**config.mk**
```make
export PLATFORM = asap7
export DESIGN_NAME = ps2_cmd_decoder
export DESIGN_NICKNAME = d
export VERILOG_FILES = /design/src/rtl/ps2_cmd_decoder.sv
export SDC_FILE = /design/constraint.sdc
export NUM_CORES = 1
export LEC_CHECK = 0
export CAP_MARGIN = 25
export CORE_UTILIZATION = 50
export CORNER = WC
export DETAILED_ROUTE_END_ITERATION = 8
export DONT_BUFFER_PORTS = 1
export PLACE_DENSITY_LB_ADDON = 0.15
export SLEW_MARGIN = 15
export SYNTH_ARGS = -nofsm -noshare
export SYNTH_HDL_FRONTEND = slang
export SYNTH_SLANG_ARGS = --single-unit
```
**constraint.sdc**
```tcl
# times in ps, capacitances in fF
create_clock -name clk -period 400 [get_ports clk]
set_input_delay 40 -clock clk [delete_from_list [all_inputs] [get_ports clk]]
set_output_delay 40 -clock clk [all_outputs]
set_load 1 [all_outputs]
```
**src/rtl/ps2_cmd_decoder.sv**
```systemverilog
// PS/2 set-2 scan-code decoder: two-player direction keys, Space/Escape strobes, last byte.
// Define PS2_REVERSE_BLOCK_EN to ignore requests for the direction opposite the current one.
module ps2_cmd_decoder #(
    parameter logic [1:0] P1_INIT_DIR = 2'b01,
    parameter logic [1:0] P2_INIT_DIR = 2'b11
) (
    input  logic       clk,
    input  logic       reset,
    input  logic       scan_ready,
    input  logic [7:0] scan_code,
    input  logic       dir_init,
    output logic [1:0] p1_dir,
    output logic [1:0] p2_dir,
    output logic       start_pulse,
    output logic       esc_pulse,
    output logic [7:0] last_code
);

    localparam logic [7:0] CODE_EXT   = 8'hE0;
    localparam logic [7:0] CODE_BRK   = 8'hF0;
    localparam logic [7:0] CODE_SPACE = 8'h29;
    localparam logic [7:0] CODE_ESC   = 8'h76;

    localparam logic [1:0] DIR_UP    = 2'b00;
    localparam logic [1:0] DIR_RIGHT = 2'b01;
    localparam logic [1:0] DIR_DOWN  = 2'b10;
    localparam logic [1:0] DIR_LEFT  = 2'b11;

`ifdef PS2_REVERSE_BLOCK_EN
    localparam bit REV_BLOCK = 1'b1;
`else
    localparam bit REV_BLOCK = 1'b0;
`endif

    typedef enum logic [1:0] {
        IDLE    = 2'd0,
        EXT     = 2'd1,
        BRK     = 2'd2,
        EXT_BRK = 2'd3
    } state_t;

    state_t     state;
    logic       space_held;
    logic       esc_held;

    logic       p1_hit;
    logic [1:0] p1_req;
    logic       p2_hit;
    logic [1:0] p2_req;

    // A 180-degree turn keeps the current heading when reversal blocking is built in.
    function automatic logic [1:0] next_dir(input logic [1:0] cur, input logic [1:0] req);
        return (REV_BLOCK && (req == (cur ^ 2'b10))) ? cur : req;
    endfunction

    always_comb begin
        p1_hit = 1'b0;
        p1_req = DIR_UP;
        p2_hit = 1'b0;
        p2_req = DIR_UP;
        case (scan_code)
            8'h1D: begin p1_hit = 1'b1; p1_req = DIR_UP;    end
            8'h1B: begin p1_hit = 1'b1; p1_req = DIR_DOWN;  end
            8'h1C: begin p1_hit = 1'b1; p1_req = DIR_LEFT;  end
            8'h23: begin p1_hit = 1'b1; p1_req = DIR_RIGHT; end
            8'h75: begin p2_hit = 1'b1; p2_req = DIR_UP;    end
            8'h72: begin p2_hit = 1'b1; p2_req = DIR_DOWN;  end
            8'h6B: begin p2_hit = 1'b1; p2_req = DIR_LEFT;  end
            8'h74: begin p2_hit = 1'b1; p2_req = DIR_RIGHT; end
            default: ;
        endcase
    end

    always_ff @(posedge clk) begin
        if (reset) begin
            state       <= IDLE;
            p1_dir      <= P1_INIT_DIR;
            p2_dir      <= P2_INIT_DIR;
            start_pulse <= 1'b0;
            esc_pulse   <= 1'b0;
            last_code   <= 8'h00;
            space_held  <= 1'b0;
            esc_held    <= 1'b0;
        end else begin
            start_pulse <= 1'b0;
            esc_pulse   <= 1'b0;

            if (scan_ready) begin
                if (scan_code != CODE_EXT && scan_code != CODE_BRK)
                    last_code <= scan_code;

                case (state)
                    BRK, EXT_BRK: begin
                        if (scan_code == CODE_SPACE) space_held <= 1'b0;
                        if (scan_code == CODE_ESC)   esc_held   <= 1'b0;
                        state <= IDLE;
                    end
                    default: begin
                        if (scan_code == CODE_EXT) begin
                            state <= (state == IDLE) ? EXT : IDLE;
                        end else if (scan_code == CODE_BRK) begin
                            state <= (state == IDLE) ? BRK : EXT_BRK;
                        end else begin
                            state <= IDLE;
                            // Player-2 arrows arrive with or without the E0 prefix.
                            if (p2_hit)
                                p2_dir <= next_dir(p2_dir, p2_req);
                            if (state == IDLE) begin
                                if (p1_hit)
                                    p1_dir <= next_dir(p1_dir, p1_req);
                                if (scan_code == CODE_SPACE) begin
                                    start_pulse <= !space_held;
                                    space_held  <= 1'b1;
                                end
                                if (scan_code == CODE_ESC) begin
                                    esc_pulse <= !esc_held;
                                    esc_held  <= 1'b1;
                                end
                            end
                        end
                    end
                endcase
            end

            // Placed last so it overrides any direction byte in the same cycle.
            if (dir_init) begin
                p1_dir <= P1_INIT_DIR;
                p2_dir <= P2_INIT_DIR;
            end
        end
    end

endmodule
```
==> results of run 1 <==
[what timing repair did]
item                                    CTS  global route
hold buffers                              9             0
endpoints found under the setup margin    0             0
hold endpoints to repair                 10             0
[area by class of cell]
type                    instances  area, sq um
fillers                       164         13.5
clock buffers                   4        0.335
repair buffers                 10        0.729
well taps                      40         1.17
multi-input cells              68         7.61
flip-flops and latches         18         5.25
inverters                      32         1.41
[layout by cell type (no fill, tap or decap)]
cell type and count:
AND5x1_ASAP7_75t_R 2, AO21x1_ASAP7_75t_R 2, AO221x1_ASAP7_75t_R 4, OR4x1_ASAP7_75t_R 2, AND4x1_ASAP7_75t_R 3, AND3x1_ASAP7_75t_R 7, AO211x2_ASAP7_75t_R 1, NOR3x1_ASAP7_75t_R 1
AND4x2_ASAP7_75t_R 3, OR2x2_ASAP7_75t_R 1, INVx1_ASAP7_75t_R 31, AOI211x1_ASAP7_75t_R 1, NAND2x1_ASAP7_75t_R 13, AND5x2_ASAP7_75t_R 1, AOI221x1_ASAP7_75t_R 1, NOR2x2_ASAP7_75t_R 1
OA21x2_ASAP7_75t_R 2, AND2x2_ASAP7_75t_R 5, OR5x2_ASAP7_75t_R 1, NAND3x1_ASAP7_75t_R 1, INVx2_ASAP7_75t_R 1, BUFx2_ASAP7_75t_R 13, NOR2x1_ASAP7_75t_R 3, DFFHQNx1_ASAP7_75t_R 18
OA211x2_ASAP7_75t_R 10, AO32x1_ASAP7_75t_R 1, BUFx4f_ASAP7_75t_R 1, OAI21x1_ASAP7_75t_R 2
[logic make-up (layout without fill, tap and decap cells)]
group	count (synthesis)	in the layout
buffers and inverters	46	46
AND/OR/NAND/NOR	44	44
AO/OA/AOI/OAI	24	24
flip-flops	18	18
[power by group]
group	total (uW)	switching [uW]	leakage (uW)	internal [uW]
sequential	44.1	0.992	0.0506	43.1
combinational	10.1	5.32	0.119	4.68
clock	22.8	13.2	0.00471	9.57
[worst max-delay path: stages, from the launching register on]
cell                  delay [ps]
DFFHQNx1_ASAP7_75t_R         106
INVx1_ASAP7_75t_R             34
AOI211x1_ASAP7_75t_R          41
OAI21x1_ASAP7_75t_R           33
OR4x1_ASAP7_75t_R             58
OA21x2_ASAP7_75t_R            28
[routing by layer]
metal	vias to the layer above	wire length, um
M7	-	0
M6	0	0
M5	0	13
M4	20	41
M3	95	126
M2	571	103
M1	434	-
[final timing paths]
path,slack [ps],startpoint,end
worst max-delay path,98,state[1],p2_dir[0]
worst min-delay path,2,scan_code[6],last_code[6]
worst max register to register,98,state[1],p2_dir[0]
worst min register to register,83,space_held,start_pulse
[registers in the layout, summed over array words and instances (netlist names)]
| register | cells |
|---|---|
| last_code | 8 |
| p1_dir | 2 |
| p2_dir | 2 |
| state | 2 |
| esc_held | 1 |
| esc_pulse | 1 |
| space_held | 1 |
| start_pulse | 1 |
[through the flow]
step           cells  instance area [sq um]
2_1_floorplan    132                   15.8
3_3_place_gp     159                   15.5
3_5_place_dp     159                   15.5
4_1_cts          172                   16.5
5_1_grt          172                   16.5
6_report         172                   16.5
==> impl_metrics.xml, run 1 <==
<?xml version="1.0" encoding="UTF-8"?>
<metrics>
  <group name="final_layout">
    <metric name="final_layout_size_suffix_gt1_share" unit="%">30.3</metric>
    <metric name="antenna_cells" unit="">0</metric>
    <metric name="design.final.nets" unit="">145</metric>
    <metric name="layout.core_utilization" unit="%">55.0</metric>
    <metric name="synthToLayoutAreaGrowth" unit="%">4.14</metric>
  </group>
  <group name="global_route">
    <metric name="global_route.usage.total" unit="%">6.11</metric>
    <metric name="groute.layer.m2.usage" unit="%">13.6</metric>
    <metric name="groute.layer.m4.usage" unit="%">3.04</metric>
    <metric name="busiest_layer" unit="">M2</metric>
    <metric name="first_global_vias" unit="">1023</metric>
    <metric name="gr-usage-m3" unit="%">10.9</metric>
    <metric name="maximum_number_of_pins_on_one_net_before_global_route_repair" unit="">14</metric>
    <metric name="global_route.overflow_total" unit="">0</metric>
    <metric name="grt_pass1_wl" unit="um">462</metric>
  </group>
  <group name="clock_tree">
    <metric name="ctsResizeCount" unit="">0</metric>
    <metric name="clk_path_buf_depth" unit="">2</metric>
    <metric name="post_cts.repair.setup_buffers" unit="">0</metric>
    <metric name="clk_transition_reported_paths" unit="ps">50</metric>
    <metric name="clock_latency_of_the_later_clocked_register_in_the_worst_skew_pair" unit="ps">68</metric>
    <metric name="cts_buffers" unit="">3</metric>
    <metric name="cts_num_sinks" unit="">18</metric>
    <metric name="cts_tree" unit="">done</metric>
    <metric name="h-tree-depth" unit="">1</metric>
    <metric name="clock_root_buffer_master" unit="">BUFx2_ASAP7_75t_R</metric>
  </group>
  <group name="critical_path">
    <metric name="criticalPathCategory" unit="">flip-flop to flip-flop</metric>
    <metric name="worst_ep_arrival_time" unit="ps">369</metric>
    <metric name="endpoint_kind" unit="">flip-flop</metric>
    <metric name="critical_path.startpoint_type" unit="">flip-flop</metric>
    <metric name="worstPathMaxFanout" unit="">4</metric>
    <metric name="r2r.worst_path.cells" unit="">5</metric>
    <metric name="critical_path_required" unit="ps">468</metric>
  </group>
  <group name="place">
    <metric name="gp_routability_congestion" unit="">0.511</metric>
    <metric name="io_buffer_count" unit="">0</metric>
    <metric name="pre_cts_slack" unit="ps">69.4</metric>
    <metric name="detailed_place_hpwl" unit="um">214</metric>
  </group>
  <group name="synth">
    <metric name="async_flop_share" unit="%">0</metric>
    <metric name="net_count_after_synthesis" unit="">144</metric>
    <metric name="top_cell_type_by_total_area_after_synthesis" unit="">DFFHQNx1_ASAP7_75t_R</metric>
    <metric name="synth_top_cell_area_share" unit="%">33.1</metric>
    <metric name="synth_comb_area_leader" unit="">simple AND/OR/NAND/NOR gates</metric>
    <metric name="synthMostInstantiatedCell" unit="">INVx1_ASAP7_75t_R</metric>
    <metric name="avgSynthCellArea" unit="sq um">0.120</metric>
    <metric name="yosysWarnings" unit="">1</metric>
    <metric name="largest_cells_by_area_after_synthesis" unit="">DFFHQNx1_ASAP7_75t_R (33%), INVx1_ASAP7_75t_R (8.6%), OA211x2_ASAP7_75t_R (7.4%)</metric>
    <metric name="synth.yosys.seq_area_share" unit="%">33.1</metric>
    <metric name="dominantRegCellSynth" unit="">DFFHQNx1_ASAP7_75t_R</metric>
    <metric name="synth_xor_area_share" unit="%">0</metric>
    <metric name="synth_adder_area_share" unit="%">0</metric>
    <metric name="netlist_top_cells_count" unit="">INVx1_ASAP7_75t_R (31), DFFHQNx1_ASAP7_75t_R (18), NAND2x1_ASAP7_75t_R (13)</metric>
    <metric name="synth-compound-area-share" unit="%">19.5</metric>
    <metric name="yosys_register_bits" unit="">18</metric>
    <metric name="postSynthCellCount" unit="">132</metric>
    <metric name="netlist_area" unit="sq um">15.8</metric>
    <metric name="yosys.cell_types.count" unit="">29</metric>
    <metric name="simple_gate_share_of_the_synthesized_area" unit="%">28.5</metric>
  </group>
  <group name="route">
    <metric name="firstDrtPassIters" unit="">2</metric>
    <metric name="remaining_drc_errors" unit="">0</metric>
    <metric name="drt-initial-drc-count" unit="">33</metric>
    <metric name="viasPerCell" unit="">6.51</metric>
    <metric name="wl_per_cell" unit="um">1.65</metric>
    <metric name="route.vias.total" unit="">1120</metric>
    <metric name="detail-route-antenna-nets" unit="">0</metric>
    <metric name="drt_wl_total" unit="um">284</metric>
  </group>
  <group name="worst_hold_path">
    <metric name="min_path_type" unit="">input pin to flip-flop</metric>
    <metric name="whs_path_depth" unit="">3</metric>
  </group>
  <group name="floorplanning">
    <metric name="std_cell_rows" unit="">20</metric>
    <metric name="io-pin-count" unit="">26</metric>
    <metric name="floorplan.initialDensity" unit="%">52.8</metric>
    <metric name="dieArea" unit="sq um">58.2</metric>
    <metric name="fp.coreArea" unit="sq um">30.0</metric>
    <metric name="die_width" unit="um">7.63</metric>
    <metric name="floorplan.die.height" unit="um">7.63</metric>
  </group>
  <group name="timing">
    <metric name="min_period_over_period" unit="%">75.4</metric>
    <metric name="finalWorstSetupSlack" unit="ps">98.3</metric>
    <metric name="hold_viol_final" unit="">0</metric>
    <metric name="tightest_slew" unit="ps">89.9</metric>
    <metric name="slew-limit-headroom" unit="%">71.9</metric>
    <metric name="layout_min_cycle_time" unit="ps">302</metric>
    <metric name="rsz0062_at_grt" unit="">no</metric>
    <metric name="setup_viols_final" unit="">0</metric>
    <metric name="fin_tns_setup" unit="ps">0</metric>
    <metric name="hold_ws" unit="ps">2.14</metric>
    <metric name="worst_clock_skew" unit="ps">5.88</metric>
    <metric name="clock.fmax" unit="MHz">3320</metric>
    <metric name="finalMaxSlewViolations" unit="">0</metric>
  </group>
  <group name="power">
    <metric name="post-layout-total-power" unit="uW">77.0</metric>
    <metric name="power_density" unit="nW/um^2">4670</metric>
    <metric name="power.static_leakage" unit="uW">0.174</metric>
    <metric name="ir_worst_vdd" unit="uV">2340</metric>
  </group>
  <group name="status">
    <metric name="outcome" unit="">finished, final reports clean</metric>
  </group>
  <group name="run">
    <metric name="drv.max_cap_violation_count" unit="">0</metric>
  </group>
</metrics>
(Power assumes the default switching activity.)
==> run 2, diff against run 1 <==
==> constraint.sdc (replaced) <==
# times in ps, capacitances in fF
create_clock -name clk -period 320 [get_ports clk]
set_input_delay 32 -clock clk [delete_from_list [all_inputs] [get_ports clk]]
set_output_delay 32 -clock clk [all_outputs]
set_load 1 [all_outputs]
==> impl_metrics.xml, run 2 (same netlist as run 1, synthesis figures left out) <==
<?xml version="1.0" encoding="UTF-8"?>
<metrics>
  <group name="status">
    <metric name="outcome" unit="">finished, final reports clean</metric>
  </group>
  <group name="route">
    <metric name="wl_per_cell" unit="um">1.56</metric>
    <metric name="route.vias.total" unit="">1086</metric>
    <metric name="drt-initial-drc-count" unit="">34</metric>
    <metric name="drt_wl_total" unit="um">278</metric>
    <metric name="viasPerCell" unit="">6.10</metric>
    <metric name="firstDrtPassIters" unit="">4</metric>
    <metric name="routedLengthm2" unit="um">101</metric>
    <metric name="remaining_drc_errors" unit="">0</metric>
    <metric name="detail-route-antenna-nets" unit="">0</metric>
    <metric name="m4_length" unit="um">27</metric>
    <metric name="m3_wirelength" unit="um">134</metric>
  </group>
  <group name="clock_tree">
    <metric name="h-tree-depth" unit="">1</metric>
    <metric name="cts_buffers" unit="">3</metric>
    <metric name="clock_root_buffer_master" unit="">BUFx2_ASAP7_75t_R</metric>
    <metric name="clk_transition_reported_paths" unit="ps">51</metric>
    <metric name="clk_path_buf_depth" unit="">2</metric>
    <metric name="ctsResizeCount" unit="">0</metric>
    <metric name="clock_latency_of_the_later_clocked_register_in_the_worst_skew_pair" unit="ps">67</metric>
    <metric name="cts_tree" unit="">done</metric>
    <metric name="cts_num_sinks" unit="">18</metric>
  </group>
  <group name="final_layout">
    <metric name="fillCellCount" unit="">158</metric>
    <metric name="max_flop_register" unit="">last_code</metric>
    <metric name="synthToLayoutAreaGrowth" unit="%">7.64</metric>
    <metric name="final-instance-count-excl-fill" unit="">178</metric>
    <metric name="antenna_cells" unit="">0</metric>
    <metric name="commonest_non_fill_non_tap_cells_in_the_layout" unit="">INVx1_ASAP7_75t_R (31), BUFx2_ASAP7_75t_R (18), DFFHQNx1_ASAP7_75t_R (18), NAND2x1_ASAP7_75t_R (13), OA211x2_ASAP7_75t_R (10)</metric>
    <metric name="multi_input_comb_area" unit="sq um">7.61</metric>
    <metric name="design.final.nets" unit="">151</metric>
    <metric name="mostFrequentLayoutCell" unit="">INVx1_ASAP7_75t_R</metric>
    <metric name="largest_register_ffs" unit="">8</metric>
    <metric name="seq_area" unit="sq um">5.25</metric>
    <metric name="layout.core_utilization" unit="%">56.8</metric>
    <metric name="final_layout_size_suffix_gt1_share" unit="%">33.3</metric>
  </group>
  <group name="floorplanning">
    <metric name="dieArea" unit="sq um">58.2</metric>
    <metric name="fp.coreArea" unit="sq um">30.0</metric>
    <metric name="floorplan.die.height" unit="um">7.63</metric>
    <metric name="floorplan.initialDensity" unit="%">52.8</metric>
    <metric name="die_width" unit="um">7.63</metric>
    <metric name="io-pin-count" unit="">26</metric>
    <metric name="std_cell_rows" unit="">20</metric>
  </group>
  <group name="timing">
    <metric name="tightest_slew" unit="ps">93.6</metric>
    <metric name="setup_viols_final" unit="">0</metric>
    <metric name="rsz0062_at_grt" unit="">no</metric>
    <metric name="layout_min_cycle_time" unit="ps">296</metric>
    <metric name="worst_clock_skew" unit="ps">5.15</metric>
    <metric name="hold_viol_final" unit="">0</metric>
    <metric name="clock.fmax" unit="MHz">3380</metric>
    <metric name="min_period_over_period" unit="%">92.5</metric>
    <metric name="finalWorstSetupSlack" unit="ps">23.9</metric>
    <metric name="slew-limit-headroom" unit="%">70.8</metric>
    <metric name="hold_ws" unit="ps">2.32</metric>
    <metric name="finalMaxSlewViolations" unit="">0</metric>
  </group>
  <group name="critical_path">
    <metric name="worstPathMaxFanout" unit="">4</metric>
    <metric name="crit_slowest_cell" unit="">DFFHQNx1_ASAP7_75t_R</metric>
    <metric name="timing.critical_path.max_delay_family" unit="">flip-flops</metric>
    <metric name="critical_path.max_stage_delay" unit="ps">105</metric>
    <metric name="critical_path.startpoint_type" unit="">flip-flop</metric>
    <metric name="worst_ep_arrival_time" unit="ps">365</metric>
    <metric name="critical_path_required" unit="ps">389</metric>
    <metric name="worst-path-buf-inv" unit="">1</metric>
    <metric name="endpoint_kind" unit="">flip-flop</metric>
    <metric name="path_cells" unit="">INVx1 -&gt; AOI211x1 -&gt; OAI21x1 -&gt; OR4x1 -&gt; OA21x2</metric>
    <metric name="criticalPathCategory" unit="">flip-flop to flip-flop</metric>
  </group>
  <group name="run">
    <metric name="drv.max_cap_violation_count" unit="">0</metric>
  </group>
  <group name="global_route">
    <metric name="maximum_number_of_pins_on_one_net_before_global_route_repair" unit="">14</metric>
    <metric name="global_route.usage.total" unit="%">6.07</metric>
    <metric name="first_global_vias" unit="">1030</metric>
    <metric name="global_route.overflow_total" unit="">0</metric>
    <metric name="grt_pass1_wl" unit="um">452</metric>
  </group>
  <group name="power">
    <metric name="power.static_leakage" unit="uW">0.183</metric>
    <metric name="power_density" unit="nW/um^2">5750</metric>
    <metric name="ir_worst_vdd" unit="uV">3100</metric>
  </group>
  <group name="place">
    <metric name="io_buffer_count" unit="">0</metric>
    <metric name="pre_cts_slack" unit="ps">9.07</metric>
    <metric name="detailed_place_hpwl" unit="um">211</metric>
    <metric name="gp_routability_congestion" unit="">0.504</metric>
    <metric name="post-place-cells" unit="">161</metric>
  </group>
  <group name="worst_hold_path">
    <metric name="min_path_type" unit="">input pin to flip-flop</metric>
  </group>
</metrics>
## run 2: cell types whose count changed in the layout (fill, tap and decap cells not counted)
cell / before / now
INVx2_ASAP7_75t_R: 1 / 0
BUFx2_ASAP7_75t_R: 13 / 18
BUFx6f_ASAP7_75t_R: 0 / 1
INVx5_ASAP7_75t_R: 0 / 1
## run 2: stage by stage
| stage | area (sq um) | setup TNS (ps) | power [uW] |
|---|---|---|---|
| global route | 17.1 | 0 | 101 |
| detailed placement | 15.8 | 0 | 69.1 |
| global placement | 15.8 | 0 | 69.0 |
| finish | 17.1 | 0 | 98.1 |
| CTS | 17.0 | 0 | 98.0 |
| floorplan | 16.1 | -21.7 | 72.0 |
## run 2: cell type report
class	count	area share (%)
repair buffers	16	7.26
clock buffers	4	1.97
well taps	40	6.84
inverters	32	8.55
flip-flops and latches	18	30.8
multi-input cells	68	44.6
## run 2: per-layer routing
metal	vias up	share of wire (%)	track usage (%)
M1	446	-	-
M2	544	36	12.5
M3	76	48	12.3
M4	20	9.7	2.26
M5	0	5.4	2.60
M6	0	0	0
M7	-	0	0
## run 2: path summary, 6_finish.rpt
kind / start / endpoint / slack, ps / cells after the start
worst min register to register: space_held / start_pulse / 81 / 1
worst min-delay path: scan_ready / esc_pulse / 2 / 2
worst max-delay path: state[1] / p2_dir[0] / 24 / 5
worst max register to register: state[1] / p2_dir[0] / 24 / 5
## run 2: worst reg2reg max path, stage by stage, from the launching register on
cell and delay, ps:
DFFHQNx1_ASAP7_75t_R 105, INVx1_ASAP7_75t_R 33, AOI211x1_ASAP7_75t_R 41, OAI21x1_ASAP7_75t_R 32
OR4x1_ASAP7_75t_R 59, OA21x2_ASAP7_75t_R 28
## run 2: power breakdown
group / leakage [uW] / switching, uW / internal, uW
Combinational: 0.127 / 7.09 / 6.87
Sequential: 0.0506 / 1.23 / 53.9
Clock: 0.00471 / 16.9 / 12.0
## run 2: what timing repair did
| action | 4_1_cts | 5_1_grt |
|---|---|---|
| hold buffers | 12 | 1 |
| endpoints found under the hold margin | 13 | 1 |
| setup buffers | 0 | 0 |
==> run 3, diff against run 2 <==
--- a/config.mk
+++ b/config.mk
@@ -10,6 +10,7 @@
 export CORNER = WC
 export DETAILED_ROUTE_END_ITERATION = 8
 export DONT_BUFFER_PORTS = 1
+export GPL_TIMING_DRIVEN = 0
 export PLACE_DENSITY_LB_ADDON = 0.15
 export SLEW_MARGIN = 15
 export SYNTH_ARGS = -nofsm -noshare
==> impl_metrics.xml, run 3 (same netlist as run 1, synthesis figures left out) <==
<?xml version="1.0" encoding="UTF-8"?>
<metrics>
  <group name="critical_path">
    <metric name="endpoint_kind" unit="">flip-flop</metric>
    <metric name="worstPathMaxFanout" unit="">4</metric>
    <metric name="criticalPathCategory" unit="">flip-flop to flip-flop</metric>
    <metric name="critical_path.startpoint_type" unit="">flip-flop</metric>
    <metric name="critical_path_required" unit="ps">394</metric>
    <metric name="worst_ep_arrival_time" unit="ps">364</metric>
  </group>
  <group name="clock_tree">
    <metric name="ctsResizeCount" unit="">0</metric>
    <metric name="cts_num_sinks" unit="">18</metric>
    <metric name="clk_path_buf_depth" unit="">2</metric>
    <metric name="clock_root_buffer_master" unit="">BUFx2_ASAP7_75t_R</metric>
    <metric name="clock_latency_of_the_later_clocked_register_in_the_worst_skew_pair" unit="ps">68</metric>
    <metric name="cts_tree" unit="">done</metric>
    <metric name="cts_buffers" unit="">3</metric>
    <metric name="clk_transition_reported_paths" unit="ps">50</metric>
    <metric name="h-tree-depth" unit="">1</metric>
  </group>
  <group name="place">
    <metric name="pre_cts_slack" unit="ps">-24.0</metric>
    <metric name="gp_routability_congestion" unit="">0.481</metric>
    <metric name="io_buffer_count" unit="">0</metric>
    <metric name="detailed_place_hpwl" unit="um">223</metric>
  </group>
  <group name="final_layout">
    <metric name="synthToLayoutAreaGrowth" unit="%">14.0</metric>
    <metric name="commonest_non_fill_non_tap_cells_in_the_layout" unit="">INVx1_ASAP7_75t_R (31), DFFHQNx1_ASAP7_75t_R (18), BUFx2_ASAP7_75t_R (17), NAND2x1_ASAP7_75t_R (13), OA211x2_ASAP7_75t_R (10)</metric>
    <metric name="final_layout_size_suffix_gt1_share" unit="%">35.2</metric>
    <metric name="fillCellCount" unit="">171</metric>
    <metric name="design.final.nets" unit="">155</metric>
    <metric name="max_flop_register" unit="">last_code</metric>
    <metric name="multi_input_comb_area" unit="sq um">7.61</metric>
    <metric name="antenna_cells" unit="">0</metric>
    <metric name="largest_register_ffs" unit="">8</metric>
    <metric name="seq_area" unit="sq um">5.25</metric>
    <metric name="mostFrequentLayoutCell" unit="">INVx1_ASAP7_75t_R</metric>
  </group>
  <group name="power">
    <metric name="power_switching" unit="uW">26.0</metric>
    <metric name="post-layout-total-power" unit="uW">101</metric>
    <metric name="p_clk_share" unit="%">28.3</metric>
    <metric name="internal_power" unit="uW">74.8</metric>
    <metric name="power.share.switching" unit="%">25.7</metric>
    <metric name="comb_power_share" unit="%">17.0</metric>
    <metric name="power.static_leakage" unit="uW">0.216</metric>
    <metric name="power_density" unit="nW/um^2">5590</metric>
    <metric name="power.share.sequential" unit="%">54.6</metric>
    <metric name="ir_worst_vdd" unit="uV">2910</metric>
  </group>
  <group name="timing">
    <metric name="finalWorstSetupSlack" unit="ps">29.6</metric>
    <metric name="slew-limit-headroom" unit="%">80.6</metric>
    <metric name="worst_clock_skew" unit="ps">5.61</metric>
    <metric name="tightest_slew" unit="ps">62.2</metric>
    <metric name="rsz0062_at_grt" unit="">no</metric>
    <metric name="min_period_over_period" unit="%">90.7</metric>
    <metric name="fin_tns_setup" unit="ps">0</metric>
    <metric name="clock.fmax" unit="MHz">3440</metric>
    <metric name="hold_viol_final" unit="">0</metric>
    <metric name="setup_viols_final" unit="">0</metric>
    <metric name="finalMaxSlewViolations" unit="">0</metric>
    <metric name="layout_min_cycle_time" unit="ps">290</metric>
  </group>
  <group name="route">
    <metric name="detail-route-antenna-nets" unit="">0</metric>
    <metric name="drt_wl_total" unit="um">283</metric>
    <metric name="firstDrtPassIters" unit="">2</metric>
    <metric name="route.vias.total" unit="">1090</metric>
    <metric name="remaining_drc_errors" unit="">0</metric>
    <metric name="viasPerCell" unit="">5.99</metric>
    <metric name="drt-initial-drc-count" unit="">31</metric>
    <metric name="wl_per_cell" unit="um">1.55</metric>
  </group>
  <group name="floorplanning">
    <metric name="die_width" unit="um">7.63</metric>
    <metric name="dieArea" unit="sq um">58.2</metric>
    <metric name="floorplan.die.height" unit="um">7.63</metric>
    <metric name="floorplan.initialDensity" unit="%">52.8</metric>
    <metric name="std_cell_rows" unit="">20</metric>
    <metric name="io-pin-count" unit="">26</metric>
    <metric name="fp.coreArea" unit="sq um">30.0</metric>
  </group>
  <group name="worst_hold_path">
    <metric name="min_path_type" unit="">input pin to flip-flop</metric>
  </group>
  <group name="run">
    <metric name="drv.max_cap_violation_count" unit="">0</metric>
  </group>
  <group name="global_route">
    <metric name="grt_pass1_wl" unit="um">483</metric>
    <metric name="maximum_number_of_pins_on_one_net_before_global_route_repair" unit="">11</metric>
    <metric name="first_global_vias" unit="">1121</metric>
    <metric name="global_route.overflow_total" unit="">0</metric>
    <metric name="global_route.usage.total" unit="%">6.45</metric>
  </group>
  <group name="status">
    <metric name="outcome" unit="">finished, final reports clean</metric>
  </group>
</metrics>
==> run 3: stage by stage <==
stage	hold slack (ps)	instance area (sq um)	utilization, %	instances
2_1_floorplan	28.5	16.1	-	132
3_3_place_gp	29.0	17.3	57.6	172
3_5_place_dp	29.9	17.3	57.6	172
4_1_cts	2.18	18.1	60.1	182
5_1_grt	1.92	18.1	60.1	182
6_report	3.70	18.1	60.1	182
==> run 3: timing repair <==
item | in CTS | in global routing
hold buffers | 6 | 0
setup buffers | 0 | 0
hold endpoints to repair | 4 | 0
setup endpoints to repair | 0 | 0
==> run 3: final cells by class <==
type | instances | share of cell area [%]
multi-input combinational | 68 | 42.1
sequential | 18 | 29.1
buffer | 14 | 10.0
inverter | 32 | 8.07
tap | 40 | 6.46
timing repair buffer | 6 | 2.42
clock buffer | 4 | 1.86
==> run 3: critical path, cell delays in order, from the launching register on <==
cell and delay (ps):
DFFHQNx1_ASAP7_75t_R 105, INVx1_ASAP7_75t_R 32, AOI211x1_ASAP7_75t_R 39, OAI21x1_ASAP7_75t_R 31, OR4x1_ASAP7_75t_R 59, OA21x2_ASAP7_75t_R 29
==> run 3: worst paths after layout <==
check                   from     endpoint  slack, ps  cells after the start
setup reg to reg    state[1]    p2_dir[0]         30                      5
hold / removal    scan_ready    esc_pulse          4                      2
setup / recovery    state[1]    p2_dir[0]         30                      5
hold reg to reg   space_held  start_pulse         84                      1
==> run 3: routing by layer <==
metal,wire (um),track usage (%)
M4,28,2.90
M3,132,12.8
M6,0,0
M5,16,2.96
M2,106,13.0
M7,0,0
==> run 3: power groups by stage <==
stage | Clock, uW | Combinational [uW] | Sequential [uW]
6_report | 28.6 | 17.2 | 55.2
3_5_place_dp | 0 | 16.1 | 57.4
2_1_floorplan | 0 | 14.8 | 57.2
4_1_cts | 29.5 | 17.3 | 55.2
5_1_grt | 30.3 | 18.2 | 55.3
3_3_place_gp | 0 | 15.9 | 57.3
